## src/rtl/dem4_pkg.sv

```systemverilog
// Shared constants for the 4-digit BCD counter / 7-segment scan block.
// Segment patterns are gfedcba, active-low; anode codes are active-low.
package dem4_pkg;

    localparam logic [6:0] SEG_0     = 7'b1000000;
    localparam logic [6:0] SEG_1     = 7'b1111001;
    localparam logic [6:0] SEG_2     = 7'b0100100;
    localparam logic [6:0] SEG_3     = 7'b0110000;
    localparam logic [6:0] SEG_4     = 7'b0011001;
    localparam logic [6:0] SEG_5     = 7'b0010010;
    localparam logic [6:0] SEG_6     = 7'b0000010;
    localparam logic [6:0] SEG_7     = 7'b1111000;
    localparam logic [6:0] SEG_8     = 7'b0000000;
    localparam logic [6:0] SEG_9     = 7'b0010000;
    localparam logic [6:0] SEG_BLANK = 7'b1111111;

    localparam logic [3:0] AN_D0 = 4'b1110;
    localparam logic [3:0] AN_D1 = 4'b1101;
    localparam logic [3:0] AN_D2 = 4'b1011;
    localparam logic [3:0] AN_D3 = 4'b0111;

    localparam logic [3:0] BCD_MAX_DIGIT = 4'd9;

endpackage

```

## src/rtl/bcd_to_7seg.sv

```systemverilog
// Combinational BCD digit to active-low 7-segment (gfedcba) decoder.
// Codes 10..15 cannot occur from the counter; they blank the digit.
module bcd_to_7seg
    import dem4_pkg::*;
(
    input  logic [3:0] digit,
    output logic [6:0] seg
);

    // Map one BCD digit onto its segment pattern.
    always_comb begin
        seg = SEG_BLANK;
        case (digit)
            4'd0:    seg = SEG_0;
            4'd1:    seg = SEG_1;
            4'd2:    seg = SEG_2;
            4'd3:    seg = SEG_3;
            4'd4:    seg = SEG_4;
            4'd5:    seg = SEG_5;
            4'd6:    seg = SEG_6;
            4'd7:    seg = SEG_7;
            4'd8:    seg = SEG_8;
            4'd9:    seg = SEG_9;
            default: seg = SEG_BLANK;
        endcase
    end

endmodule

```

## src/rtl/dem4_bcd_scan.sv

```systemverilog
// 4-digit BCD up/down event counter driven by rising edges of tick_in,
// with a multiplexed common-anode 7-segment display scanner.
module dem4_bcd_scan
    import dem4_pkg::*;
#(
    parameter int SCAN_N = 16
) (
    input  logic        clk,
    input  logic        reset,
    input  logic        tick_in,
    input  logic        en,
    input  logic        up,
    input  logic        clr,
    output logic [15:0] bcd,
    output logic        carry,
    output logic [6:0]  seg,
    output logic [3:0]  an
);

    logic              tick_d;
    logic              armed;
    logic              event_p0;
    logic [15:0]       bcd_nxt;
    logic              wrap;
    logic [SCAN_N-1:0] scan;
    logic [1:0]        sel;
    logic [3:0]        cur_digit;
    logic [3:0]        an_nxt;
    logic [6:0]        seg_nxt;

    // armed blocks the first cycle after reset release, so a tick_in that
    // is already high when reset drops is absorbed into tick_d, not counted.
    assign event_p0 = tick_in & ~tick_d & en & armed;

    // Edge-detect history and post-reset arming.
    always_ff @(posedge clk) begin
        if (reset) begin
            tick_d <= 1'b0;
            armed  <= 1'b0;
        end else begin
            tick_d <= tick_in;
            armed  <= 1'b1;
        end
    end

    // Next count: ripple increment/decrement through all four digits.
    always_comb begin
        logic [3:0] dig;
        logic       c;
        bcd_nxt = bcd;
        c       = 1'b1;
        dig     = 4'd0;
        for (int i = 0; i < 4; i++) begin
            dig = bcd[4*i +: 4];
            if (c) begin
                if (up) begin
                    if (dig == BCD_MAX_DIGIT) begin
                        dig = 4'd0;
                    end else begin
                        dig = dig + 4'd1;
                        c   = 1'b0;
                    end
                end else begin
                    if (dig == 4'd0) begin
                        dig = BCD_MAX_DIGIT;
                    end else begin
                        dig = dig - 4'd1;
                        c   = 1'b0;
                    end
                end
            end
            bcd_nxt[4*i +: 4] = dig;
        end
        wrap = c;
    end

    // Count register with reset > clr > event priority; carry is a pulse.
    always_ff @(posedge clk) begin
        if (reset) begin
            bcd   <= 16'h0000;
            carry <= 1'b0;
        end else if (clr) begin
            bcd   <= 16'h0000;
            carry <= 1'b0;
        end else if (event_p0) begin
            bcd   <= bcd_nxt;
            carry <= wrap;
        end else begin
            carry <= 1'b0;
        end
    end

    // Free-running scan counter; its top two bits pick the digit.
    always_ff @(posedge clk) begin
        if (reset) begin
            scan <= '0;
        end else begin
            scan <= scan + 1'b1;
        end
    end

    assign sel = scan[SCAN_N-1:SCAN_N-2];

    // Select the digit and anode code for the current scan slot.
    always_comb begin
        cur_digit = bcd[3:0];
        an_nxt    = AN_D0;
        case (sel)
            2'd0: begin cur_digit = bcd[3:0];   an_nxt = AN_D0; end
            2'd1: begin cur_digit = bcd[7:4];   an_nxt = AN_D1; end
            2'd2: begin cur_digit = bcd[11:8];  an_nxt = AN_D2; end
            2'd3: begin cur_digit = bcd[15:12]; an_nxt = AN_D3; end
            default: begin cur_digit = bcd[3:0]; an_nxt = AN_D0; end
        endcase
    end

    bcd_to_7seg u_dec (
        .digit (cur_digit),
        .seg   (seg_nxt)
    );

    // Register display outputs; reset shows "0" on the ones digit.
    always_ff @(posedge clk) begin
        if (reset) begin
            seg <= SEG_0;
            an  <= AN_D0;
        end else begin
            seg <= seg_nxt;
            an  <= an_nxt;
        end
    end

endmodule

```

## config.mk

```make
export PLATFORM = asap7
export DESIGN_NAME = dem4_bcd_scan
export DESIGN_NICKNAME = d
export VERILOG_FILES = /design/src/rtl/dem4_pkg.sv /design/src/rtl/bcd_to_7seg.sv /design/src/rtl/dem4_bcd_scan.sv
export SDC_FILE = /design/constraint.sdc
export NUM_CORES = 1
export LEC_CHECK = 0
export ABC_AREA = 1
export BUFFER_PORTS_ARGS = -buffer_cell BUFx2_ASAP7_75t_R
export CAP_MARGIN = 20
export CORE_ASPECT_RATIO = 1.25
export CORE_UTILIZATION = 54
export CORNER = TC
export CTS_CLUSTER_DIAMETER = 8
export DETAILED_ROUTE_END_ITERATION = 8
export PLACE_DENSITY = 0.78
export SLEW_MARGIN = 10
export SYNTH_ARGS = -nofsm -noshare
export SYNTH_HDL_FRONTEND = slang
export SYNTH_SLANG_ARGS = --single-unit
export TNS_END_PERCENT = 10
```

## constraint.sdc

```tcl
# times in ps, capacitances in fF
create_clock -name clk -period 252 [get_ports clk]
set_input_delay 75.6 -clock clk [delete_from_list [all_inputs] [get_ports clk]]
set_output_delay 75.6 -clock clk [all_outputs]
set_load 2 [all_outputs]
```

==> run summary, run 1 <==
The CTS clock-pin slew for the worst setup and hold paths was 40 ps; the worst max-slew margin expressed relative to the limit was 78.33%. For the total I/O pin count, the log shows 34. In this run the static leakage power is 62.01 nW. After synthesis, the cell types taking the most area are DFFHQNx1 (30%), NAND2x1 (11%), AOI21x1 (7.3%), NOR2x1 (7.3%), OAI21x1 (4.2%). The net count of the finished layout is 458. The antenna diode count came out at 0. Dividing the detail-routed via count by the number of cells gives 5.958. Of the available clock period, the critical path in the final layout requires 104.7%. On the worst path, the slowest cell contributes a delay of 62 ps. The largest driver fanout on the critical path was 4; the post-synthesis net count was 369. The die is 10.12 um wide. The final hold violation count is 0. The tools report the standard-cell row count as 37. The pre-antenna-repair detailed-routing pass consisted of 3 iterations. At the worst endpoint, the required time is 176 ps. Total via count in the routed design: 3,140. The routed length per placed instance came out at 1.493 um.

The HPWL after detailed placement is 646.8 um. Buffers inserted to repair hold after CTS numbered 0. The cell count after synthesis is 363. Counting instances in the post-synthesis netlist gives the leading cell types as NAND2x1 (55), DFFHQNx1 (46), NOR2x1 (37), INVx1 (30), AOI21x1 (28). Critical path arrival: 188 ps. The checks that failed: negative setup slack. For the area of the die, the log shows 123.1 um^2.

The xor/xnor cell area share of the yosys netlist was 3.632%. For this run, design rule violations remaining after detail routing come to 0. The synthesized netlist occupies a cell area of 44.56 um^2. The clock net in this run drives a total of 46 sinks. The setup skew after layout was 6.551 ps; the pin count of the biggest net entering global routing was 22.

Post-route worst hold slack: 33.52 ps. For the via count of the first global-routing pass, the log shows 3,232. The worst path in the final design needs a cycle of 263.8 ps, including I/O delays and setup. Setup repair after global routing could not meet its margin everywhere. The logs give 0 for the max-slew violation total from the final report and 787 um for the final wirelength.

Across the VDD grid, the largest voltage drop is 2107 uV. By instance count, the cell type seen most on the critical path is BUFx6f. Clock root buffer: BUFx2.

From bottom edge to top edge, the die measures 12.16 um. The detailed router finished its first iteration with 30 violations. The run finished, with violations left.

For this run, the top clock speed supported by timing is 3790 MHz. The tools report the effective utilization at floorplan as 55.43%. The slowest stage of the critical path belongs to the cell DFFHQNx1.

The post-route total power came out at 0.3602 mW. For the count of synthesis-stage warnings from yosys, the log shows 1. By area, the combinational part of the netlist is dominated by simple AND/OR/NAND/NOR gates.

The buffer and inverter count on the worst path is 4. The number of distinct library cell variants in the gate-level netlist after synthesis is 32, and the share of synthesized registers carrying an async set or reset is 0%. Global routing used 8.370% of the available tracks across all layers. The H-tree was split into 2 levels. In this run the biggest area consumer among cell types represents 30.10% of the synthesized area. For the area inside the core boundary, the log shows 80.38 um^2. TritonCTS built the clock tree.

The synthesized design contains 46 register bits. STA classifies the critical path endpoint as a primary output. The first global-routing pass estimated 1.353 mm of wire. The power density over cell area came out at 6482 nW/um^2.

The maximum number of buffers from clock root to sink was 2; the number of buffers inserted during clock tree synthesis was 5. Summed over all nets, wire length on M3 after detailed routing comes to 436 um. Traced cell by cell, the critical path runs through BUFx3, INVx3, BUFx6f, BUFx6f.

STA classifies the critical path startpoint as a flop. After detailed routing, the wire length on M2 is 277 um. After global routing the overflow that remains totals 0. Sequential cells were found to cover 30.10% of the synthesized design area. Remaining antenna violation count after routing: 0. Synthesis-to-layout area growth: 24.71%. Path type of the worst min-delay path: input port to flop. Buffers placed on the I/O ports in this run total 33.

The tools report the count of final setup violators as 16. In this design, the largest share of critical-path delay is due to buffers and inverters. At the end of routability-driven placement, the weighted congestion stood at 0.5278. Summed over all nets, wire length on M4 after detailed routing comes to 51 um. The logs give 56 ps for the latest clock arrival within the worst-skew pair and -11.83 ps for the smallest setup slack after layout.

In the final layout, the share of cells above drive strength 1 is 41.94%. A synthesized cell averages 0.1227 um^2. The tool flagged a number of max-cap violations equal to 0.

At the pin with the least slew margin, the transition time is 69.35 ps. For this run, the leading register cell type out of synthesis is DFFHQNx1. The worst setup path is of the flop to primary output kind. The synthesized netlist devotes 19.63% of its cell area to compound gates. The simple-gate share of the synthesized area was 37.37%.

Once layout is complete, the utilization of the core stands at 69.13%. The library cell occupying the most area in the post-synthesis netlist was DFFHQNx1. Of the total synthesized cell area, the portion taken by full adders, half adders and majority gates is 0%. Most frequently used cell type in the post-synthesis netlist: NAND2x1.
==> path summary, 6_finish.rpt <==
check	cells after the start	startpoint	endpoint	slack (ps)
max	4	bcd[6]$_SDFFE_PP0P_	bcd[6]	-12
min	2	tick_in	tick_d$_SDFF_PP0_	34
max reg2reg	9	scan[15]$_SDFF_PP0_	seg[0]$_SDFF_PP0_	-5
min reg2reg	1	scan[13]$_SDFF_PP0_	scan[13]$_SDFF_PP0_	53
==> kinds of logic (layout without fill, tap and decap cells) <==
logic type	after synthesis	in the layout
AO/OA/AOI/OAI	81	81
XOR/XNOR	10	10
buffers and inverters	65	155
flip-flops	46	46
AND/OR/NAND/NOR	161	161
==> metrics by stage <==
step | setup TNS, ps | instance area (um^2) | cells | setup WS, ps
2_1_floorplan | -17.10 | 44.57 | 363 | -10.68
3_3_place_gp | -28.29 | 52.62 | 508 | -4.550
3_5_place_dp | -75.99 | 52.62 | 508 | -8.400
4_1_cts | -109.8 | 54.31 | 518 | -18.72
6_report | -76.67 | 55.56 | 527 | -11.83
5_1_grt | -275.7 | 55.56 | 527 | -19.46
==> sequential cells by signal (all words and copies together) (netlist names) <==
name and flops:
seg 7, bcd 16, tick_d 1, armed 1, carry 1, an 4, scan 16
==> layout by cell type (no fill, tap or decap) <==
master / count
AND2x2: 9
AND3x1: 13
AND4x1: 3
AO21x1: 17
AO22x1: 1
AOI21x1: 28
AOI22x1: 1
BUFx2: 28
BUFx3: 56
BUFx6f: 21
DFFHQNx1: 43
DFFHQNx2: 3
INVx1: 27
INVx2: 12
INVx3: 5
INVx4: 3
INVx5: 3
NAND2x1: 53
NAND2x2: 10
NAND3x1: 11
NAND3x2: 1
NOR2x1: 37
NOR2x2: 9
NOR3x1: 7
OA211x2: 1
OA21x2: 17
OAI21x1: 16
OR2x2: 3
OR3x1: 4
OR4x1: 1
XOR2x1: 1
XOR2x2: 9
==> per-layer routing <==
layer | vias to the layer above | GRT usage [%] | share of wire, %
M7 | - | 0 | 0
M6 | 0 | 0 | 0
M5 | 0 | 2.434 | 2.7
M4 | 21 | 2.159 | 6.5
M3 | 115 | 18.91 | 55
M2 | 1678 | 16.79 | 35
M1 | 1326 | - | -
==> report_power, final <==
part	total, mW	internal (mW)	switching [mW]
combinational	0.0446	0.0194	0.0251
clock	0.0975	0.0318	0.0657
sequential	0.218	0.217	0.00157
==> cell type report <==
class / instances / area, um^2
flip-flops and latches: 46 / 13.46
multi-input cells: 252 / 27.13
clock buffers: 8 / 0.5832
repair buffers: 97 / 9.419
well taps: 74 / 2.158
fillers: 440 / 24.82
inverters: 50 / 2.814
==> timing repair <==
item	4_1_cts	5_1_grt
setup buffers	2	9
resized for setup	40	15
hold endpoints to repair	0	0
pin swaps	2	5
setup endpoints to repair	17	29
No activity file was read; power rests on OpenSTA's default activity.
==> run 2, diff against run 1 <==
--- a/config.mk
+++ b/config.mk
@@ -5,11 +5,10 @@
 export SDC_FILE = /design/constraint.sdc
 export NUM_CORES = 1
 export LEC_CHECK = 0
-export ABC_AREA = 1
 export BUFFER_PORTS_ARGS = -buffer_cell BUFx2_ASAP7_75t_R
 export CAP_MARGIN = 20
 export CORE_ASPECT_RATIO = 1.25
-export CORE_UTILIZATION = 54
+export CORE_UTILIZATION = 53
 export CORNER = TC
 export CTS_CLUSTER_DIAMETER = 8
 export DETAILED_ROUTE_END_ITERATION = 8
==> run summary, run 2 <==
The smallest setup slack after layout is -19.12 ps (-7.293 ps), and the max-capacitance violation count is 0 (unchanged). The vias per cell came out at 6.592 (+11%). In the final layout, the registers with the most flip-flops are bcd x16, scan x16, seg x7. Largest driver fanout on the critical path: 5 (+1).

The final wirelength is 833 um (+5.8%), and the share of the clock period used by the worst path is 107.6% (+2.9 points). The tools report the setup skew after layout as 5.447 ps (-1.104 ps). The static leakage was 65.87 nW (+6.2%).

The tools report the global placer's final weighted congestion as 0.5322 (+0.83%). The tools report the number of distinct library cell variants in the gate-level netlist after synthesis as 35 (+9.4%). The worst setup path is launched from a flop. The tightest min-delay check is of the input port to flop type. The area growth from synthesis to layout is 31.37%. The tools report the number of DRC markers after the initial detailed-route iteration as 68 (+130%). The aggregate negative setup slack came out at -155.8 ps (-79.11 ps). The share of synthesized area occupied by flip-flops and latches was 32.83% (+2.7 points); the synthesized flop and latch total was 46 (unchanged). The run gives 481 (-5.3%) as the number of placed instances with taps included. The effective utilization at floorplan was 54.05% (-1.4 points).

The root buffer cell chosen for the clock tree is BUFx2. For the pin count of the biggest net entering global routing, the log shows 25 (+14%). The tools report the area inside the core boundary as 75.58 um^2 (-6.0%).

The top cell types in the final layout, fill and taps aside, are BUFx3 (69), DFFHQNx1 (46), BUFx2 (26). Most frequent standard cell in the layout excluding fill and tap cells: BUFx3. The die boundary width is 9.852 um (-2.7%), and the maximum ir drop on the vdd rail is 2796 uV (+33%). Critical path arrival: 321 ps (+133 ps).

The power density over cell area is 7385 nW/um^2 (+14%), and the chip height is 11.82 um (-2.8%). The aggregate global routing overflow was 0 (unchanged). The share of synthesized registers carrying an async set or reset is 0% (unchanged), and the number of design rule violations left after detail routing is 0 (unchanged). The tools report the standard-cell row count as 36 (-2.7%).

The run gives 0 (unchanged) as the hold-fix buffer count after cts. The antenna diode count came out at 0 (unchanged). The run gives 4 (+1) as the first-pass detailed-route iteration total.

The run finished, with violations left. The count of input and output buffers came out at 33 (unchanged). The final reports fail on negative setup slack.

Maximum number of buffers from clock root to sink: 2 (unchanged). The logs give 5 (unchanged) for the number of buffers inserted during clock tree synthesis and 63 um (+24%) for the wire length on M4. TritonCTS built the clock tree. The count of synthesis-stage warnings from yosys is 1 (unchanged).

The wire length on M2 is 283 um (+2.2%). The logs give 0 (unchanged) for the max-slew violation total from the final report and 502 (-4.7%) for the non-filler instance count after layout. The first-pass GRT wire length came out at 1.366 mm (+0.96%). The logs give 34 (unchanged) for the total I/O pin count and 339 (-8.1%) for the post-synthesis net count. DFFHQNx1 takes more of the synthesized area than any other cell. The via count of the first global-routing pass came out at 3,146 (-2.7%). The most used flip-flop cell after synthesis is DFFHQNx1.

The run gives 383 (-13%) as the fill cell instance count of the final layout. The final cell area excluding filler cells was 53.67 um^2 (-3.4%). The transition at the pin with the smallest max-transition slack works out to 64.50 ps (-4.851 ps). The fraction of layout cells with a size suffix above 1 was 50.23% (+8.3 points); the worst path required time was 302 ps (+125 ps). Number of clock sinks seen by CTS: 46 (unchanged). The number of nets in the layout came out at 435 (-5.0%). The worst max-slew margin expressed relative to the limit was 79.84% (+1.5 points); the time the final worst path needs with I/O delays and setup was 271.1 ps (+7.293 ps). For the total via count in the routed design, the log shows 3,309 (+5.4%).

The top-area cell type share of the netlist area was 32.83% (+2.7 points); the number of cells traversed by the worst hold path was 2 (unchanged). The latest clock arrival within the worst-skew pair was 56 ps (about the same). STA classifies the critical path endpoint as a flop. The logs give 0 (unchanged) for the final hold violation count and 3688 MHz (-2.7%) for the top achievable clock speed. The mean post-synth cell area works out to 0.1227 um^2 (about the same).

The placed standard-cell area came out at 49.66 um^2 (-5.6%). The CTS clock-pin slew for the worst setup and hold paths was 43 ps (+3 ps); the post-route total power was 0.3963 mW (+10%). The area of the die was 116.4 um^2 (-5.4%). Setup repair after global routing could not meet its margin everywhere. In the synthesized netlist, the cells that appear most often are DFFHQNx1 (46), INVx1 (32), NAND2x1 (25), AND3x1 (24), OR3x1 (24).

In the post-synthesis netlist, the biggest area contributors are DFFHQNx1 (33%), OA211x2 (5.4%), NAND2x1 (5.4%), AND3x1 (5.1%), OR3x1 (5.1%). Count of cells along the worst register-to-register path: 5 (-4). The detailed placer's ending HPWL was 621.6 um (-3.9%).

Most frequently used cell type in the post-synthesis netlist: DFFHQNx1. The global routing usage summed across all routing layers was 8.859% (+0.49 points); the cell count after synthesis was 333 (-8.3%). The count of final setup violators is 22 (+6), and the remaining antenna violation count after routing is 0 (unchanged).

The total number of H-tree levels came out at 2 (unchanged). The summed instance area of the synthesized netlist is 40.85 um^2 (-8.3%), and the wire length on M3 is 463 um (+6.2%). The routed length per placed instance is 1.659 um (+11%).

The setup path with the least slack is of type flop to flop. After detailed routing, no signal wire sits above M5. The tools report the pre-CTS setup slack as -30.25 ps (-21.85 ps).
-- run 2: cell types whose count changed in the layout (fill, tap and decap cells not counted), sizes merged, moves of 11 or more --
cell | previous run | this run
BUF | 105 | 121
INV | 50 | 37
OR3 | 4 | 24
NOR2 | 46 | 9
NAND3 | 12 | 1
AOI21 | 28 | 6
OA211 | 1 | 19
NAND2 | 63 | 25
AND3 | 13 | 24
-- run 2: cells by family after synthesis --
| family | after synthesis | synth area share, % |
|---|---|---|
| AOI/OAI and AO/OA | 88 | 25.55 |
| DFF | 46 | 32.83 |
| buffers and inverters | 61 | 8.744 |
| xor gates and xnor gates | 11 | 4.354 |
| and+or+nand+nor | 127 | 28.52 |
-- run 2: path summary, 6_finish.rpt --
kind                    endpoint                start  slack [ps]
max          scan[15]$_SDFF_PP0_   scan[4]$_SDFF_PP0_         -19
min            tick_d$_SDFF_PP0_              tick_in          33
max reg2reg  scan[15]$_SDFF_PP0_   scan[4]$_SDFF_PP0_         -19
min reg2reg  scan[10]$_SDFF_PP0_  scan[10]$_SDFF_PP0_          64
-- run 2: final cells by class --
cell class	instances	area, um^2	area share (%)
Timing Repair Buffer	114	11.11	20.70
Clock buffer	7	0.8748	1.630
Inverter	36	1.895	3.532
Multi-Input combinational cell	226	24.20	45.10
Tap cell	72	2.100	3.912
Sequential cell	46	13.41	24.99
Clock inverter	1	0.07290	0.1358
-- run 2: per-stage QoR --
stage | utilization, % | hold WS [ps]
after floorplan | - | 62.95
after global placement | 65.70 | 65.49
after detailed placement | 65.70 | 65.12
after CTS | 69.68 | 33.67
after global routing | 71.01 | 31.36
final | 71.01 | 33.38
-- run 2: report_power, final --
part           internal [mW]  switching (mW)  total, mW
Combinational         0.0201          0.0204     0.0405
Sequential             0.216         0.00137      0.218
Clock                 0.0651          0.0729      0.138
-- run 2: layer usage --
layer | up-vias | GRT usage [%]
M4 | 23 | 2.044
M7 | - | 0
M2 | 1764 | 16.99
M3 | 173 | 21.27
M6 | 0 | 0
M1 | 1349 | -
M5 | 0 | 2.124
-- run 2: repair_timing --
item / in CTS / in global routing
setup buffers: 10 / 2
resized for setup: 44 / 21
endpoints found under the setup margin: 26 / 41
gates cloned: 0 / 1
pin swaps: 8 / 8
-- run 2: worst max-delay path, cell delays in order, from the launching register on --
cell and delay, ps:
DFFHQNx1 61, OR5x1 53, OR5x1 53, OR5x1 60
XNOR2x1 17, AND2x4 21
==> run 3, diff against run 2 <==
--- a/config.mk
+++ b/config.mk
@@ -12,7 +12,8 @@
 export CORNER = TC
 export CTS_CLUSTER_DIAMETER = 8
 export DETAILED_ROUTE_END_ITERATION = 8
-export PLACE_DENSITY = 0.78
+export PLACE_DENSITY = 0.85
+export RECOVER_POWER = 50
 export SLEW_MARGIN = 10
 export SYNTH_ARGS = -nofsm -noshare
 export SYNTH_HDL_FRONTEND = slang
==> run summary, run 3 (synthesized netlist as in run 2, its figures left out) <==
The global routing usage summed across all routing layers came out at 8.569% (-0.29 points). The critical register-to-register path startpoint was scan[4]$_SDFF_PP0_. The vias per cell works out to 6.569 (-0.34%). The die boundary width came out at 9.852 um (unchanged). The fraction of layout cells with a size suffix above 1 is 48.47% (-1.8 points).

The flow ran to the end, but the final reports show violations. Setup repair after global routing could not meet its margin everywhere. The worst path required time is 299 ps (-2 ps). Count of input and output buffers: 33 (unchanged). In this run the clock root is driven by a BUFx2.

Number of design rule violations left after detail routing: 0 (unchanged). The area growth from synthesis to layout is 29.52%. The number of cells traversed by the worst hold path is 2 (unchanged), and the pre-CTS setup slack is -30.78 ps (-0.5244 ps). For the proportion of power drawn by flip-flops and latches, the log shows 54.0% (-0.9 points). For the final cell area excluding filler cells, the log shows 52.91 um^2 (-1.4%).

The global placer's final weighted congestion came out at 0.5270 (-0.98%). The pin count of the biggest net entering global routing was 20 (-20%). For the final hold violation count, the log shows 0 (unchanged).

Start point of the worst hold path: tick_in. The share of the clock period used by the worst path is 112.3% (+4.7 points), and the count of final setup violators is 26 (+18%). The worst hold path belongs to the class input port to flop.

Destination of the worst register-to-register timing path: scan[15]$_SDFF_PP0_. The tools report the remaining antenna violation count after routing as 0 (unchanged). The total via count in the routed design was 3,265 (-1.3%); the internal power contribution was 0.3017 mW (about the same).

The path with the worst hold slack has its endpoint at tick_d$_SDFF_PP0_. The count of cells along the worst register-to-register path works out to 5 (unchanged). Detailed placer's ending HPWL: 619 um (-0.42%).

In the layout the commonest cells are BUFx3 (64), DFFHQNx1 (46), BUFx2 (28). The antenna diode count came out at 0 (unchanged). The run gives 3,096 (-1.6%) as the via count of the first global-routing pass. Static leakage: 63.67 nW (-3.3%). The aggregate global routing overflow is 0 (unchanged). Endpoint type of the worst setup path: a flop.

The post-route worst hold slack is 28.21 ps (-5.170 ps), and the CTS clock-pin slew for the worst setup and hold paths is 50 ps (+7 ps). The number of clock sinks seen by CTS came out at 46 (unchanged). The first-pass detailed-route iteration total was 2 (-2). In the final layout, the registers with the most flip-flops are bcd x16, scan x16, seg x7.

The setup skew after layout is 6.620 ps (+1.172 ps). The run gives 803 um (-3.6%) as the final wirelength. Switching part of the total: 25.11% (+1.2 points). The first-pass GRT wire length is 1.315 mm (-3.7%), and the effective utilization at floorplan is 54.05% (unchanged). The logs give 5 (unchanged) for the number of buffers inserted during clock tree synthesis and -31 ps (-12 ps) for the setup slack on the worst flop-to-flop path.

The total I/O pin count was 34 (unchanged); the routed length per placed instance was 1.616 um (-2.6%). Worst max-slew margin expressed relative to the limit: 81.85% (+2.0 points). The max-capacitance violation count is 0 (unchanged). The maximum ir drop on the vdd rail is 4101 uV (+47%), and the number of placed instances with taps included is 480 (-0.21%). The run gives 2 (unchanged) as the maximum number of buffers from clock root to sink.

The run gives 0 (unchanged) as the max-slew violation total from the final report. The tools report the switching power total as 0.1012 mW (+6.9%). Most frequent standard cell in the layout excluding fill and tap cells: BUFx3. TritonCTS built the clock tree. STA classifies the critical path startpoint as a flop.

Logic gate share of total power: 10.0% (-0.2 points). The chip height is 11.82 um (unchanged), and the area inside the core boundary is 75.58 um^2 (unchanged). The power density over cell area works out to 7616 nW/um^2 (+3.1%). The smallest setup slack after layout was -30.94 ps (-11.82 ps); the placed standard-cell area was 49.63 um^2 (about the same). The final reports fail on negative setup slack.

The tools report the critical path arrival as 330 ps (+10 ps). Category of the critical setup timing path: flop to flop. The top achievable clock speed was 3534 MHz (-4.2%); the number of DRC markers after the initial detailed-route iteration was 74 (+8.8%).

Standard-cell row count: 36 (unchanged). The logs give 2 (unchanged) for the total number of H-tree levels and 430 (-1.1%) for the number of nets in the layout. The time the final worst path needs with I/O delays and setup came out at 282.9 ps (+11.82 ps). The run gives 36.0% (+1.2 points) as the power share of the clock group. The largest driver fanout on the critical path was 4 (-1); the fill cell instance count of the final layout was 361 (-5.7%). The non-filler instance count after layout was 497 (-1.0%). Latest clock arrival within the worst-skew pair: 59 ps (+3 ps). The post-route total power was 0.4030 mW (+1.7%); the transition at the pin with the smallest max-transition slack was 58.07 ps (-6.431 ps).

The area of the die was 116.4 um^2 (unchanged).
==> run 3: cell types whose count changed in the layout (fill, tap and decap cells not counted), sizes merged <==
cell | previous run | this run
BUF | 121 | 115
INV | 37 | 38
==> run 3: repair_timing <==
item | CTS | global route
pin swaps | 8 | 5
resized for setup | 46 | 13
gates cloned | 0 | 0
setup buffers | 3 | 6
setup endpoints to repair | 26 | 39
hold buffers | 0 | 0
==> run 3: power groups by stage <==
stage | clock network (mW) | registers, mW | logic (mW)
after CTS | 0.144 | 0.218 | 0.0399
after detailed placement | 0 | 0.228 | 0.0392
after floorplan | 0 | 0.228 | 0.0280
after global routing | 0.151 | 0.218 | 0.0418
final | 0.145 | 0.218 | 0.0403
after global placement | 0 | 0.228 | 0.0386
==> run 3: worst max-delay path by stage <==
stage,startpoint,to,slack (ps),cells after the start
floorplan,scan[0]$_SDFF_PP0_,scan[15]$_SDFF_PP0_,-43,5
global placement,up,bcd[9]$_SDFFE_PP0P_,-29,7
detailed placement,up,bcd[9]$_SDFFE_PP0P_,-31,7
CTS,scan[4]$_SDFF_PP0_,scan[15]$_SDFF_PP0_,-31,5
global route,scan[3]$_SDFF_PP0_,scan[15]$_SDFF_PP0_,-39,5
finish,scan[4]$_SDFF_PP0_,scan[15]$_SDFF_PP0_,-31,5
==> run 3: area by class of cell <==
| class | instances | area (um^2) | area share, % |
|---|---|---|---|
| inverter | 36 | 1.881 | 3.555 |
| timing repair buffer | 109 | 10.48 | 19.81 |
| sequential | 46 | 13.41 | 25.35 |
| multi-input combinational | 226 | 24.01 | 45.38 |
| tap | 72 | 2.100 | 3.968 |
| clock buffer | 6 | 0.8019 | 1.516 |
| clock inverter | 2 | 0.2187 | 0.4133 |
==> run 3: through the flow <==
stage                     utilization (%)  setup TNS, ps
final                               70.00         -298.3
after global routing                70.00         -523.0
after floorplan                         -         -375.5
after detailed placement            65.66         -430.4
after global placement              65.66         -361.3
after CTS                           68.96         -256.9
==> run 3: critical path, cell delays in order, from the launching register on <==
cell      delay [ps]
DFFHQNx1          63
OR5x1             53
OR5x1             51
OR5x1             60
XNOR2x1           20
AND2x4            22
==> run 3: routing by layer <==
layer  global-route usage (%)  wire length [um]
M7                          0                 0
M6                          0                 0
M5                      2.270                22
M4                      1.974                59
M3                      20.38               451
M2                      16.49               269
